`config.mk`:
```
export PLATFORM = asap7
export DESIGN_NAME = rr_sel_arbiter
export DESIGN_NICKNAME = d
export VERILOG_FILES = /design/src/rtl/arb_pkg.sv /design/src/rtl/rr_pick4.sv /design/src/rtl/rr_sel_arbiter.sv
export SDC_FILE = /design/constraint.sdc
export NUM_CORES = 1
export LEC_CHECK = 0
export BUFFER_PORTS_ARGS = -buffer_cell BUFx2_ASAP7_75t_R
export CAP_MARGIN = 10
export CORE_MARGIN = 2.5
export CORE_UTILIZATION = 49
export CORNER = BC
export CTS_CLUSTER_DIAMETER = 50
export DETAILED_ROUTE_END_ITERATION = 6
export GPL_ROUTABILITY_DRIVEN = 0
export PLACE_DENSITY_LB_ADDON = 0.08
export SETUP_SLACK_MARGIN = 50.0
export SLEW_MARGIN = 25
export SYNTH_ARGS = -nofsm -noshare
export SYNTH_HDL_FRONTEND = slang
export SYNTH_SLANG_ARGS = --single-unit
export TNS_END_PERCENT = 20
```
`constraint.sdc`:
```
# times in ps, capacitances in fF
create_clock -name clk -period 150 [get_ports clk]
set_input_delay 30 -clock clk [delete_from_list [all_inputs] [get_ports clk]]
set_output_delay 30 -clock clk [all_outputs]
set_load 1 [all_outputs]
```
`src/rtl/arb_pkg.sv`:
```
// Shared constants and state encoding for the round-robin select arbiter.
package arb_pkg;

    localparam int N_CH  = 4;
    localparam int SEL_W = 2;

    typedef enum logic [1:0] {
        IDLE,
        GRANT,
        TURN
    } arb_state_t;

endpackage

```
`src/rtl/rr_pick4.sv`:
```
// Combinational round-robin pick: first set request after `last`, ascending with wrap.
module rr_pick4
    import arb_pkg::*;
(
    input  logic [N_CH-1:0]  req,
    input  logic [SEL_W-1:0] last,
    output logic             found,
    output logic [SEL_W-1:0] idx
);

    logic [SEL_W-1:0] cand;

    always_comb begin
        found = 1'b0;
        idx   = '0;
        cand  = '0;
        for (int unsigned i = 0; i < N_CH; i++) begin
            // 2-bit addition wraps naturally, giving (last+1+i) mod 4
            cand = last + SEL_W'(i + 1);
            if (!found && req[cand]) begin
                found = 1'b1;
                idx   = cand;
            end
        end
    end

endmodule

```
`src/rtl/rr_sel_arbiter.sv`:
```
// Round-robin arbiter owning the mux/demux select, with hold-limit timeout and a one-cycle TURN gap between owners.
module rr_sel_arbiter
    import arb_pkg::*;
#(
    parameter int MAX_HOLD = 8
) (
    input  logic             clk,
    input  logic             reset,
    input  logic [N_CH-1:0]  req,
    input  logic             release_in,
    output logic [SEL_W-1:0] sel,
    output logic [N_CH-1:0]  gnt,
    output logic             busy,
    output logic             timeout
);

    localparam int HOLD_W = $clog2(MAX_HOLD + 1);

    arb_state_t       state_q, state_d;
    logic [SEL_W-1:0] sel_q, sel_d;
    logic [SEL_W-1:0] last_q, last_d;
    logic [N_CH-1:0]  gnt_q, gnt_d;
    logic [HOLD_W-1:0] hold_q, hold_d;
    logic             busy_q, busy_d;
    logic             timeout_q, timeout_d;

    logic             pick_found;
    logic [SEL_W-1:0] pick_idx;
    logic             end_rel;
    logic             end_limit;

    rr_pick4 u_pick (
        .req   (req),
        .last  (last_q),
        .found (pick_found),
        .idx   (pick_idx)
    );

    assign end_rel   = release_in | ~req[sel_q];
    assign end_limit = (hold_q == HOLD_W'(MAX_HOLD));

    always_comb begin
        state_d   = state_q;
        sel_d     = sel_q;
        last_d    = last_q;
        gnt_d     = gnt_q;
        hold_d    = hold_q;
        timeout_d = 1'b0;

        case (state_q)
            IDLE, TURN: begin
                gnt_d  = '0;
                hold_d = '0;
                if (pick_found) begin
                    state_d = GRANT;
                    gnt_d   = {{(N_CH-1){1'b0}}, 1'b1} << pick_idx;
                    sel_d   = pick_idx;
                    last_d  = pick_idx;
                    hold_d  = HOLD_W'(1);
                end else begin
                    state_d = IDLE;
                end
            end
            GRANT: begin
                if (end_rel || end_limit) begin
                    state_d   = TURN;
                    gnt_d     = '0;
                    hold_d    = '0;
                    // release/withdrawal takes precedence: no timeout pulse
                    timeout_d = end_limit & ~end_rel;
                end else if (!end_limit) begin
                    hold_d = hold_q + HOLD_W'(1);
                end
            end
            default: begin
                state_d = IDLE;
                gnt_d   = '0;
                hold_d  = '0;
            end
        endcase

        busy_d = (state_d != IDLE);
    end

    always_ff @(posedge clk or posedge reset) begin
        if (reset) begin
            state_q   <= IDLE;
            sel_q     <= '0;
            last_q    <= SEL_W'(N_CH - 1);
            gnt_q     <= '0;
            hold_q    <= '0;
            busy_q    <= 1'b0;
            timeout_q <= 1'b0;
        end else begin
            state_q   <= state_d;
            sel_q     <= sel_d;
            last_q    <= last_d;
            gnt_q     <= gnt_d;
            hold_q    <= hold_d;
            busy_q    <= busy_d;
            timeout_q <= timeout_d;
        end
    end

    assign sel     = sel_q;
    assign gnt     = gnt_q;
    assign busy    = busy_q;
    assign timeout = timeout_q;

endmodule
```
Word-level counts from Yosys, hierarchy flattened --
Index checks and enable logic that the tools add are counted.
Word-level totals: bits in registers 16, bits of input ports 7, output and inout bits 8, logic and storage cells 67
Cells by class: add/subtract/negate cells 4, magnitude comparators 5, equality and inequality tests 5, shift-type cells 1, multiplexer cells 30, bitwise logic cells 4, reduce and logical (&&, ||, !) cells 11
Operators with widths (number):
- 4-bit 2-to-1 mux | 4
- 4-bit one-hot mux with 2 select lines | 2
- 2-bit by 3-bit < comparator with 1-bit output (second input constant) | 5
- 1-bit 2-to-1 mux | 13
- 1-bit binary-select mux with 2-bit select | 5
- 2-bit 2-to-1 mux | 5
- 2-bit adder (second input constant) | 2
- 4-bit by 1-bit adder with 4-bit output (second input constant) | 1
- 4-bit == test (second input constant) | 1
- 2-bit one-hot mux with 2 select lines | 1
- 1-bit by 2-bit left shift with 4-bit output (first input constant) | 1
- 1-bit logical AND | 3
- 1-bit logical NOT | 3
- 3-bit != test (second input constant) | 1
- 2-bit by 1-bit adder with 2-bit output (second input constant) | 1
- 2-bit by 1-bit == test with 1-bit output (second input constant) | 1
- 2-bit == test (second input constant) | 1
- 2-bit logical NOT | 1
- 2-bit != test (second input constant) | 1
- 1-bit NOT | 2
- 2-bit AND reduction | 1
- 2-bit nonzero test | 1
- 2-bit OR reduction | 1
- 1-bit AND | 1
- other kinds (2) | 2

Logic depth before layout (Yosys ltp) --
Gate-level depths: netlist (run 1).
word-level depth 16, mapped depth 5, depth with buffers taken out 5

By module --
A second synthesis (run 1) with hierarchy kept.
Unflattened totals: cells, all modules 90, area, all modules 12.393 µm²
By module, submodules not included:
- rr_sel_arbiter | times used 1, cells each 74, area each 11.095 µm², sequential area each 6.065 µm²
- rr_pick4 | times used 1, cells each 16, area each 1.298 µm², sequential area each 0.000 µm²

Least setup slack after synthesis (run 1) --
Ideal clock, no wire load.
path kind register -> register, start point reg sel_q[0], in the netlist sel[0], end point reg gnt_q[1], in the netlist gnt[1], library setup time 14.8 ps, data arrival time 156.8 ps, required time 135.2 ps, setup slack -21.7 ps, cell stages (with the launch flop) 6, path buffers 0, period minus slack after synthesis 171.7 ps, cell sequence DFFASRHQNx1 -> NAND2x1 -> OA211x2 -> OR4x2 -> NOR2x2 -> AO32x2
On the way: word-level cells in the longest chain between the ends 6
Ends and longest elaborated chain:
- start, declared | line rr_sel_arbiter.sv:20 | logic [SEL_W-1:0] sel_q, sel_d;
- start signal, assigned | line rr_sel_arbiter.sv:96 | sel_q <= sel_d;
- 1-bit binary-select mux with 2-bit select | line rr_sel_arbiter.sv:39 | assign end_rel = release_in | ~req[sel_q];
- 1-bit 2-to-1 mux (not written as such) | line rr_sel_arbiter.sv:39
- 1-bit NOT | line rr_sel_arbiter.sv:39
- 1-bit OR | line rr_sel_arbiter.sv:39
- 1-bit logical OR | line rr_sel_arbiter.sv:65 | if (end_rel || end_limit) begin
- 2-bit != test (no line)
- end signal, assigned | line rr_sel_arbiter.sv:98 | gnt_q <= gnt_d;
- end, declared | line rr_sel_arbiter.sv:22 | logic [N_CH-1:0] gnt_q, gnt_d;
No other way between the ends. The select of a mux whose other input is x is not followed. A chain may end at the register's enable or synchronous reset.

Worst setup path after layout (run 1) --
Same ends and word-level chain as after synthesis.

==> results of run 1 <==
-- state kept, by name, indices dropped and copies added, names as in the netlist --
name     cells
timeout      1
state_q      2
hold_q       4
busy         1
sel          2
last_q       2
gnt          4
-- layer usage --
metal / part of all wire / vias up / wire, um
M3: 0.50 / 52 / 120
M4: 0.12 / 10 / 29
M7: 0 / - / 0
M1: - / 348 / -
M6: 0 / 0 / 0
M5: 0.033 / 0 / 8
M2: 0.34 / 480 / 81
-- synthesized netlist by cell type --
library cell and count:
AND2x2 3, OR2x6 1, OR2x2 1, NAND2x2 2, AO221x1 1, NOR2x2 1, INVx1 18, AND4x1 1
AND3x2 1, OAI22x1 2, OR3x1 2, OAI21x1 1, OR4x1 2, DFFASRHQNx1 16, TIEHIx1 1, AO32x2 1
INVx4 1, AO32x1 1, OR4x2 1, XNOR2x2 2, OA211x2 3, NAND2x1 5, OA21x2 4, NOR2x1 2
AND3x1 1, AO22x2 1, AO21x1 8
-- final cells by class --
| class | instances | share of cell area |
|---|---|---|
| Clock buffer | 4 | 0.0237 |
| Multi-Input combinational cell | 47 | 0.309 |
| Sequential cell | 16 | 0.366 |
| Tap cell | 34 | 0.0598 |
| Timing Repair Buffer | 26 | 0.146 |
| Inverter | 19 | 0.0536 |
| Tie cell | 16 | 0.0422 |
-- placed cells by master, fill, tap and decap left out --
cell type | Yosys | final
INVx1 | 18 | 17
DFFASRHQNx1 | 16 | 16
TIEHIx1 | 1 | 16
BUFx3 | 0 | 16
BUFx2 | 0 | 9
AO21x1 | 8 | 7
NAND2x1 | 5 | 5
OA21x2 | 4 | 4
BUFx6f | 0 | 4
OA211x2 | 3 | 3
AND2x2 | 3 | 3
OR4x1 | 2 | 2
NAND2x2 | 2 | 2
OR3x1 | 2 | 2
OAI22x1 | 2 | 2
NOR2x1 | 2 | 2
XNOR2x2 | 2 | 2
AND4x2 | 0 | 1
INVx4 | 1 | 1
OR4x2 | 1 | 1
OR2x6 | 1 | 1
INVx2 | 0 | 1
AO32x1 | 1 | 1
AO21x2 | 0 | 1
AO221x2 | 0 | 1
NOR2x2 | 1 | 1
AO32x2 | 1 | 1
OR2x2 | 1 | 1
AO22x2 | 1 | 1
OAI21x1 | 1 | 1
AND3x2 | 1 | 1
AND3x1 | 1 | 1
BUFx8 | 0 | 1
-- worst max-delay path: stages (launching register included) --
cell,delay (ps)
DFFASRHQNx1,56
NAND2x1,8
OA211x2,28
OR4x2,38
NOR2x2,13
AO32x2,21
-- kinds of logic after synthesis --
group | Yosys count
AO/OA/AOI/OAI | 22
XOR/XNOR | 2
buffers and inverters | 19
flip-flops | 16
other | 1
AND/OR/NAND/NOR | 23
-- power breakdown --
part	total (W)	switching (W)	internal (W)
combinational	0.000442	0.000189	0.000253
clock	0.000107	0.0000500	0.0000569
sequential	0.000273	0.0000507	0.000222
-- final timing paths --
path | endpoint | cells after the start | slack (ps)
setup / recovery | gnt[1]$_DFFE_PP0P_ | 5 | -28
hold / removal | timeout$_DFF_PP0_ | 2 | 17
setup reg to reg | gnt[1]$_DFFE_PP0P_ | 5 | -28
hold reg to reg | gnt[2]$_DFFE_PP0P_ | 1 | 37
max in group asynchronous | last_q[1]$_DFFE_PP1P_ | 2 | 87
min in group clk | hold_q[2]$_DFF_PP0_ | 4 | 33
-- what timing repair did --
action	CTS	global route
setup buffers	0	1
endpoints found under the setup margin	24	24
pin swaps	11	4
resized for setup	15	0
-- through the flow --
stage                     setup TNS [ps]  instance area, um2  utilization  power (W)  instances
after floorplan                     -161                12.7            -   0.000544         98
after global placement              -250                15.8        0.701   0.000685        157
after detailed placement            -258                15.8        0.701   0.000689        157
after CTS                           -259                16.5        0.732   0.000823        161
after global routing                -340                16.6        0.736   0.000853        162
final                               -284                16.6        0.736   0.000822        162
==> impl_results.md, run 1 <==
* Crit start category: register
* Chip Height at between 9 and 10 um
* Sequential fraction of the synthesis area at 0.502
* Largest family of logic cells by synthesized area: compound AO/OA/AOI/OAI gates
* Worst hold slack at ~17 ps
* YS warnings at 1
* Final setup margin at -27.6 ps
* Boundary Pins at 15
* FF/Latch Area at just over 6 um2
* Crit path kind: register to register
* Routed length per instance at 1.48 um
* Unique masters post-synth at 27
* # Max-Cap Violations at 0
* Vias after detailed routing at 890
* Clock skew at ~2.4 ps
* N_diodes at 0
* GRT M2 Usage at 0.0578
* Fin. Hold Viols at 0
* CTS Hold Bufs at 0
* Crit-path max FO at 5
* IO Port Bufs at 14
* Cell taking the most area after synthesis: DFFASRHQNx1
* # fillers at 133
* CTS sink cnt at 16
* CP startpoint: sel[0]$_DFFE_PP0P_
* PwrDens at between 40000 and 50000 nW/um2
* Area share of and/or/nand/nor cells after synthesis at 0.196
* Initial Utilization at 0.535
* H-tree depth at 1
* CTS tree: built
* CTS root buf: BUFx2
* CP endpoint kind: register
* Vias in the first global route at 847
* Rows at 17
* Fraction of the mapped netlist area in compound gates at 0.199
* Final Cycle Share at 1.18
* Total GRT Usage at 0.0308
* Synthesized instance count at between 80 and 90
* Core area at ~23 um2
* DR DRC count at 0
* Total Wirelength at roughly 240 um
* Reg2reg start: sel[0]$_DFFE_PP0P_
* Max-slew violation count at 0
* Worst slack at placement at -24.6 ps
* Skew-Pair Late Insertion Delay at 32 ps
* CTS buffer count at 3
* Leakage at 8.21 nW
* Grt M4 use at 0.0191
* Final setup fails at 14
* Layout area overhead at 37.4%
* Peak supply drop at between 20 and 25 mV
* Top cells by area, synth: DFFASRHQNx1 50%, INVx1 6.5%, AO21x1 5.8%
* Adder-Cell Fraction of Synth Area at 0
* DIE WIDTH at ~10 um
* RSZ-0062 raised after global routing: yes
* Data arrival, critical path at between 150 and 200 ps
* Mean Syn Cell Area at 0.145 um2
* Top Usage Layer GRT: M3
* XOR/XNOR Fraction of Synth Area at 0.0266
* Fmax at 5.63 GHz
* Detailed placer's ending HPWL at slightly below 200 um
* Area of the multi-input gates at between 5 and 6 um2
* Clk slew on worst S/H paths at about 20 ps
* Mapped Area at approximately 12 um2
* Slew HR at 0.680
* Ratio of cells with drive above 1 in the final layout at 0.438
* # nets final at roughly 140
* Hold crit path type: input port to async pin
* First-pass GRT wire length at approximately 380 um
* Violated checks: setup timing
* M3 global-route usage at 0.0600
* Post-route ant nets at 0
* Die area at 99.3 um2
* Pin count of the biggest net entering global routing at 17
* Share of the synthesized area in the top cell type at 0.502
* Grt total ovfl at 0
* CP Data Required Time at between 150 and 200 ps
* Vias/cell at 5.49
* CTS Buffer Depth at 2
* Period minus WS final at between 150 and 200 ps
* Outcome: finished, violations left
* Slew @ Worst Pin at just over 100 ps
* Drt first pass iters at 2
* Yosys reg bits at 16
* Initial drt markers at 11
Note: power is estimated with default switching activity, not from simulation.
==> run 2: changes to the inputs <==
- CELL_PAD_IN_SITES_DETAIL_PLACEMENT: unset -> 2
- CELL_PAD_IN_SITES_GLOBAL_PLACEMENT: unset -> 2
- CORE_UTILIZATION: 49 -> 33
==> run 2 against run 1 <==
Net effect:
- the flow still finishes with violations (setup timing)
- global-route usage is 0.26 points lower
- register-to-register slack better by 3 ps
- worst setup slack better by 2.7 ps
- non-clock buffer count is 3 higher
- die area is 23% higher
- largest cell class unchanged
- highest routed layer unchanged
- clock skew is 0.082 ps lower
- cell area is 2.1% higher
- combinational power hardly changed
- sequential power hardly changed
- routed wire length is 12% higher
- total power is 0.56% higher
==> impl_results.md, run 2 (synthesis results as in run 1) <==
* CP endpoint kind: register
* Data arrival, critical path at 195 ps (-2 ps)
* Core area at 34.0 um2 (+51%)
* Most frequent cells in the layout: 21 x BUFx3, 17 x INVx1, 16 x DFFASRHQNx1, 16 x TIEHIx1, 10 x BUFx2
* Post-route cell area at 16.9 um2 (+2.1%)
* Grt total ovfl at 0 (unchanged)
* CTS Buffer Depth at 2 (unchanged)
* Layout area overhead at 40.3%
* Pin count of the biggest net entering global routing at 11 (-6)
* Detailed placer's ending HPWL at 225 um (+17%)
* Total Wirelength at 267 um (+12%)
* CP Cell Sequence: NAND2x1, OA211x2, OR4x2, NOR2x2, AO32x2
* Sw frac at 0.362 (+0.00964)
* Slew HR at 0.849 (+0.169)
* First-pass GRT wire length at 453 um (+18%)
* Cell internal pwr at 0.000527 W (-0.93%)
* # Max-Cap Violations at 0 (unchanged)
* Worst hold slack at 3.69 ps (-13.6 ps)
* Clk slew on worst S/H paths at 21 ps (about the same)
* Initial drt markers at 21 (+10)
* Outcome: finished, violations left
* Final setup fails at 14 (unchanged)
* IO Port Bufs at 14 (unchanged)
* NetSw at 0.000299 W (+3.3%)
* Violated checks: setup timing
* Peak supply drop at 7.86 mV (-61%)
* M3 global-route usage at 0.0579 (-0.00208)
* Flop pwr share at 0.331 (about the same)
* Final setup margin at -24.9 ps (+2.70 ps)
* GRT M2 Usage at 0.0584 (+0.000607)
* Leakage at 8.25 nW (+0.49%)
* Final Cycle Share at 1.17 (-0.0180)
* Crit path kind: register to register
* RSZ-0062 raised after global routing: yes
* Ratio of cells with drive above 1 in the final layout at 0.450 (+0.0129)
* Fin. Hold Viols at 0 (unchanged)
* DIE WIDTH at 11.0 um (+11%)
* Worst path max stage delay at 55 ps (about the same)
* Worst path buffer plus inverter count at 0 (unchanged)
* DR DRC count at 0 (unchanged)
* Period minus WS final at 175 ps (-2.70 ps)
* CP Data Required Time at 170 ps (about the same)
* Vias after detailed routing at 901 (+1.2%)
* CTS tree: built
* Hold crit path type: input port to async pin
* Largest delay contributor family on the critical path: simple AND/OR/NAND/NOR gates
* CTS buffer count at 3 (unchanged)
* Grt M4 use at 0.0111 (-0.00798)
* Clock Power Share at 0.132 (+0.002)
* Most common cell after layout, fill and taps aside: BUFx3
* Clock skew at 2.31 ps (-0.0822 ps)
* # nets final at 139 (+2.2%)
* Combinational power share at 0.536 (-0.002)
* N_diodes at 0 (unchanged)
* CTS root buf: BUFx2
* Vias in the first global route at 960 (+13%)
* PwrDens at 48800 nW/um2 (-1.5%)
* Fmax at 5.72 GHz (+1.5%)
* Routed length per instance at 1.54 um (+4.6%)
* Crit-path slowest cell: DFFASRHQNx1
* CTS Hold Bufs at 0 (unchanged)
* Initial Utilization at 0.355 (-0.180)
* Chip Height at 11.0 um (+11%)
* Total GRT Usage at 0.0283 (-0.00256)
* Crit-path max FO at 5 (unchanged)
* Worst path depth at 5 (unchanged)
* Post-route ant nets at 0 (unchanged)
* Slew @ Worst Pin at 48.3 ps (-54.0 ps)
* Top Usage Layer GRT: M2
* Max-slew violation count at 0 (unchanged)
* Skew-Pair Late Insertion Delay at 33 ps (about the same)
* Placed Instance Area at 16.3 um2 (+2.8%)
* Crit start category: register
* Drt first pass iters at 2 (unchanged)
* Boundary Pins at 15 (unchanged)
* Vias/cell at 5.21 (-5.2%)
* R2R depth at 5 (unchanged)
* Rows at 21 (+4)
* Die area at 122 um2 (+23%)
* H-tree depth at 1 (unchanged)
* CTS sink cnt at 16 (unchanged)
[run 2: final timing paths]
kind                                          from                    to  slack, ps
worst max-delay path            sel[0]$_DFFE_PP0P_    gnt[1]$_DFFE_PP0P_        -25
worst min-delay path                         reset  state_q[0]$_DFF_PP0_          4
worst max register to register  sel[0]$_DFFE_PP0P_    gnt[1]$_DFFE_PP0P_        -25
worst min register to register  gnt[0]$_DFFE_PP0P_    gnt[0]$_DFFE_PP0P_         38
max in group asynchronous                    reset    sel[0]$_DFFE_PP0P_        104
min in group clk                        release_in   hold_q[2]$_DFF_PP0_         32
[run 2: what timing repair did]
| item | in CTS | in global routing |
|---|---|---|
| endpoints found under the setup margin | 24 | 24 |
| pin swaps | 12 | 3 |
| resized for setup | 11 | 0 |
| setup buffers | 0 | 1 |
[run 2: cell type report]
type	count	area, um2
clock buffer	4	0.394
fill	249	17.0
inverter	19	0.889
multi-input combinational	47	5.18
sequential	16	6.07
tap	42	1.22
tie	16	0.700
timing repair buffer	29	2.49
[run 2: power by group through the flow]
stage          Clock (W)  Sequential (W)  Combinational (W)
4_1_cts         0.000112        0.000275           0.000444
3_5_place_dp           0        0.000278           0.000424
5_1_grt         0.000116        0.000279           0.000467
6_report        0.000109        0.000274           0.000443
3_3_place_gp           0        0.000275           0.000421
2_1_floorplan          0        0.000279           0.000266
[run 2: worst reg2reg max path: cells and delay by family (launching register included)]
family | cells | stage delay (ps)
flops | 1 | 55
simple gates | 3 | 58
compound gates | 2 | 49
[run 2: layer usage]
metal  wire [um]  up-vias  part of all wire
M6             0        0                 0
M1             -      354                 -
M7             0        -                 0
M4            15       13             0.056
M5             8        0             0.030
M3           136       40              0.51
M2           106      494              0.40
[run 2: stage by stage]
step	power (W)	worst slack [ps]	instances	TNS, ps	utilization
2_1_floorplan	0.000544	-19.0	98	-161	-
3_3_place_gp	0.000696	-21.6	168	-227	0.478
3_5_place_dp	0.000702	-24.4	168	-254	0.478
4_1_cts	0.000831	-27.2	172	-265	0.496
5_1_grt	0.000862	-29.5	173	-329	0.498
6_report	0.000826	-24.9	173	-265	0.498
==> run 3: changes to the inputs <==
- CORE_MARGIN: 2.5 -> 1.2
- SKIP_CTS_REPAIR_TIMING: unset -> 1
==> run 3 against run 2 <==
Net effect:
- the flow still finishes with violations (setup timing)
- first-iteration DRC count is 67% lower
- clock-buffer cell count is the same
- critical path depth did not move
- sequential cell count unchanged
- cell count down 1.2%
- fmax down 1.6%
- cell area shrank 1.0%
- highest routed layer unchanged
- utilization is 0.51 points lower
==> impl_results.md, run 3 (synthesis results as in run 1) <==
* Outcome: finished, violations left
* Violated checks: setup timing
* Data arrival, critical path at 198 ps (+2 ps)
* Core area at 34.0 um2 (unchanged)
* Post-route ant nets at 0 (unchanged)
* Max-slew violation count at 0 (unchanged)
* Slew @ Worst Pin at 47.9 ps (-0.464 ps)
* Vias/cell at 5.23 (+0.50%)
* Final core utilization at 0.493 (-0.00515)
* # Max-Cap Violations at 0 (unchanged)
* RSZ-0062 raised after global routing: yes
* Routed length per instance at 1.44 um (-6.8%)
* First-pass GRT wire length at 416 um (-8.2%)
* Fin. Hold Viols at 0 (unchanged)
* Crit-path max FO at 5 (unchanged)
* R2R depth at 5 (unchanged)
* Crit path kind: register to register
* Vias in the first global route at 906 (-5.6%)
* Wire length on M4 at 12 um (-20%)
* CTS tree: built
* CP Cell Sequence: NAND2x1, OA211x2, OR4x2, NOR2x2, AO32x2
* # nets final at 137 (-1.4%)
* CTS sink cnt at 16 (unchanged)
* Peak supply drop at 8.54 mV (+8.7%)
* Worst path buffer plus inverter count at 0 (unchanged)
* Initial Utilization at 0.355 (unchanged)
* Chip Height at 8.45 um (-24%)
* Worst R2R Setup Slack at -28 ps (-3 ps)
* Worst hold slack at 4.05 ps (+0.351 ps)
* Total Wirelength at 246 um (-7.9%)
* Grt total ovfl at 0 (unchanged)
* Fmax at 5.63 GHz (-1.6%)
* CTS Buffer Depth at 2 (unchanged)
* Initial drt markers at 7 (-67%)
* Reg2reg start: sel[0]$_DFFE_PP0P_
* Final setup margin at -27.7 ps (-2.78 ps)
* Layout area overhead at 38.9%
* Crit-path slowest cell: DFFASRHQNx1
* Slew HR at 0.850 (+0.00145)
* DIE WIDTH at 8.45 um (-24%)
* Most common cell after layout, fill and taps aside: BUFx3
* Clk slew on worst S/H paths at 21 ps (about the same)
* Boundary Pins at 15 (unchanged)
* Leakage at 8.05 nW (-2.4%)
* N_diodes at 0 (unchanged)
* Ratio of cells with drive above 1 in the final layout at 0.442 (-0.00852)
* Rows at 21 (unchanged)
* Period minus WS final at 178 ps (+2.78 ps)
* IO Port Bufs at 14 (unchanged)
* Largest delay contributor family on the critical path: simple AND/OR/NAND/NOR gates
* Clock skew at 2.02 ps (-0.291 ps)
* Crit start category: register
* Hold crit path type: input port to async pin
* Vias after detailed routing at 895 (-0.67%)
* DR DRC count at 0 (unchanged)
* H-tree depth at 1 (unchanged)
* M2 WL at 104 um (-1.9%)
* Final setup fails at 14 (unchanged)
* Setup TNS at -272 ps (-7.34 ps)
* CP endpoint kind: register
* Total GRT Usage at 0.0476 (+0.0193)
* Die area at 71.4 um2 (-42%)
* Detailed placer's ending HPWL at 208 um (-7.6%)
* CTS buffer count at 3 (unchanged)
* CP Data Required Time at 170 ps (about the same)
* Skew-Pair Late Insertion Delay at 32 ps (about the same)
* Reg-to-reg endpoint: gnt[1]$_DFFE_PP0P_
* Drt first pass iters at 2 (unchanged)
* Pin count of the biggest net entering global routing at 11 (unchanged)
* Worst path depth at 5 (unchanged)
* CTS root buf: BUFx2
* M3 routed WL at 117 um (-14%)
* Final Cycle Share at 1.18 (+0.0185)
* Most frequent cells in the layout: 19 x BUFx3, 17 x INVx1, 16 x DFFASRHQNx1, 16 x TIEHIx1, 10 x BUFx2
* PwrDens at 48500 nW/um2 (-0.65%)
* Worst path max stage delay at 56 ps (about the same)
[run 3: cell count changes in the layout (fill, tap and decap cells not counted)]
cell,change
BUFx3,-2
[run 3: worst max path at each step]
| stage | from | end | slack, ps |
|---|---|---|---|
| 6_report | sel[0]$_DFFE_PP0P_ | gnt[1]$_DFFE_PP0P_ | -28 |
| 5_1_grt | sel[0]$_DFFE_PP0P_ | gnt[1]$_DFFE_PP0P_ | -33 |
| 2_1_floorplan | sel[0]$_DFFE_PP0P_ | gnt[1]$_DFFE_PP0P_ | -19 |
| 4_1_cts | sel[0]$_DFFE_PP0P_ | gnt[1]$_DFFE_PP0P_ | -29 |
| 3_3_place_gp | sel[0]$_DFFE_PP0P_ | gnt[1]$_DFFE_PP0P_ | -22 |
| 3_5_place_dp | sel[0]$_DFFE_PP0P_ | gnt[1]$_DFFE_PP0P_ | -26 |
[run 3: through the flow]
stage	setup WS [ps]	total power (W)	cells	instance area (um2)
5_1_grt	-33.5	0.000851	171	16.8
4_1_cts	-28.6	0.000801	171	16.6
3_3_place_gp	-21.6	0.000686	167	16.2
3_5_place_dp	-25.5	0.000692	167	16.2
2_1_floorplan	-19.0	0.000544	98	12.7
6_report	-27.7	0.000813	171	16.8
[run 3: layer usage]
| layer | global-route usage | share of wire | vias up |
|---|---|---|---|
| M1 | - | - | 350 |
| M2 | 0.102 | 0.42 | 490 |
| M3 | 0.0936 | 0.48 | 41 |
| M4 | 0.0173 | 0.049 | 14 |
| M5 | 0.0205 | 0.049 | 0 |
| M6 | 0 | 0 | 0 |
| M7 | 0 | 0 | - |
[run 3: power by group]
| part | switching, W | internal (W) |
|---|---|---|
| Combinational | 0.000188 | 0.000238 |
| Clock | 0.0000517 | 0.0000570 |
| Sequential | 0.0000548 | 0.000222 |
[run 3: layout make-up]
class,instances,area (um2)
Timing Repair Buffer,27,2.32
Sequential cell,16,6.07
Multi-Input combinational cell,47,5.18
Tie cell,16,0.700
Tap cell,42,1.22
Clock buffer,4,0.394
Fill cell,244,17.2
Inverter,19,0.889
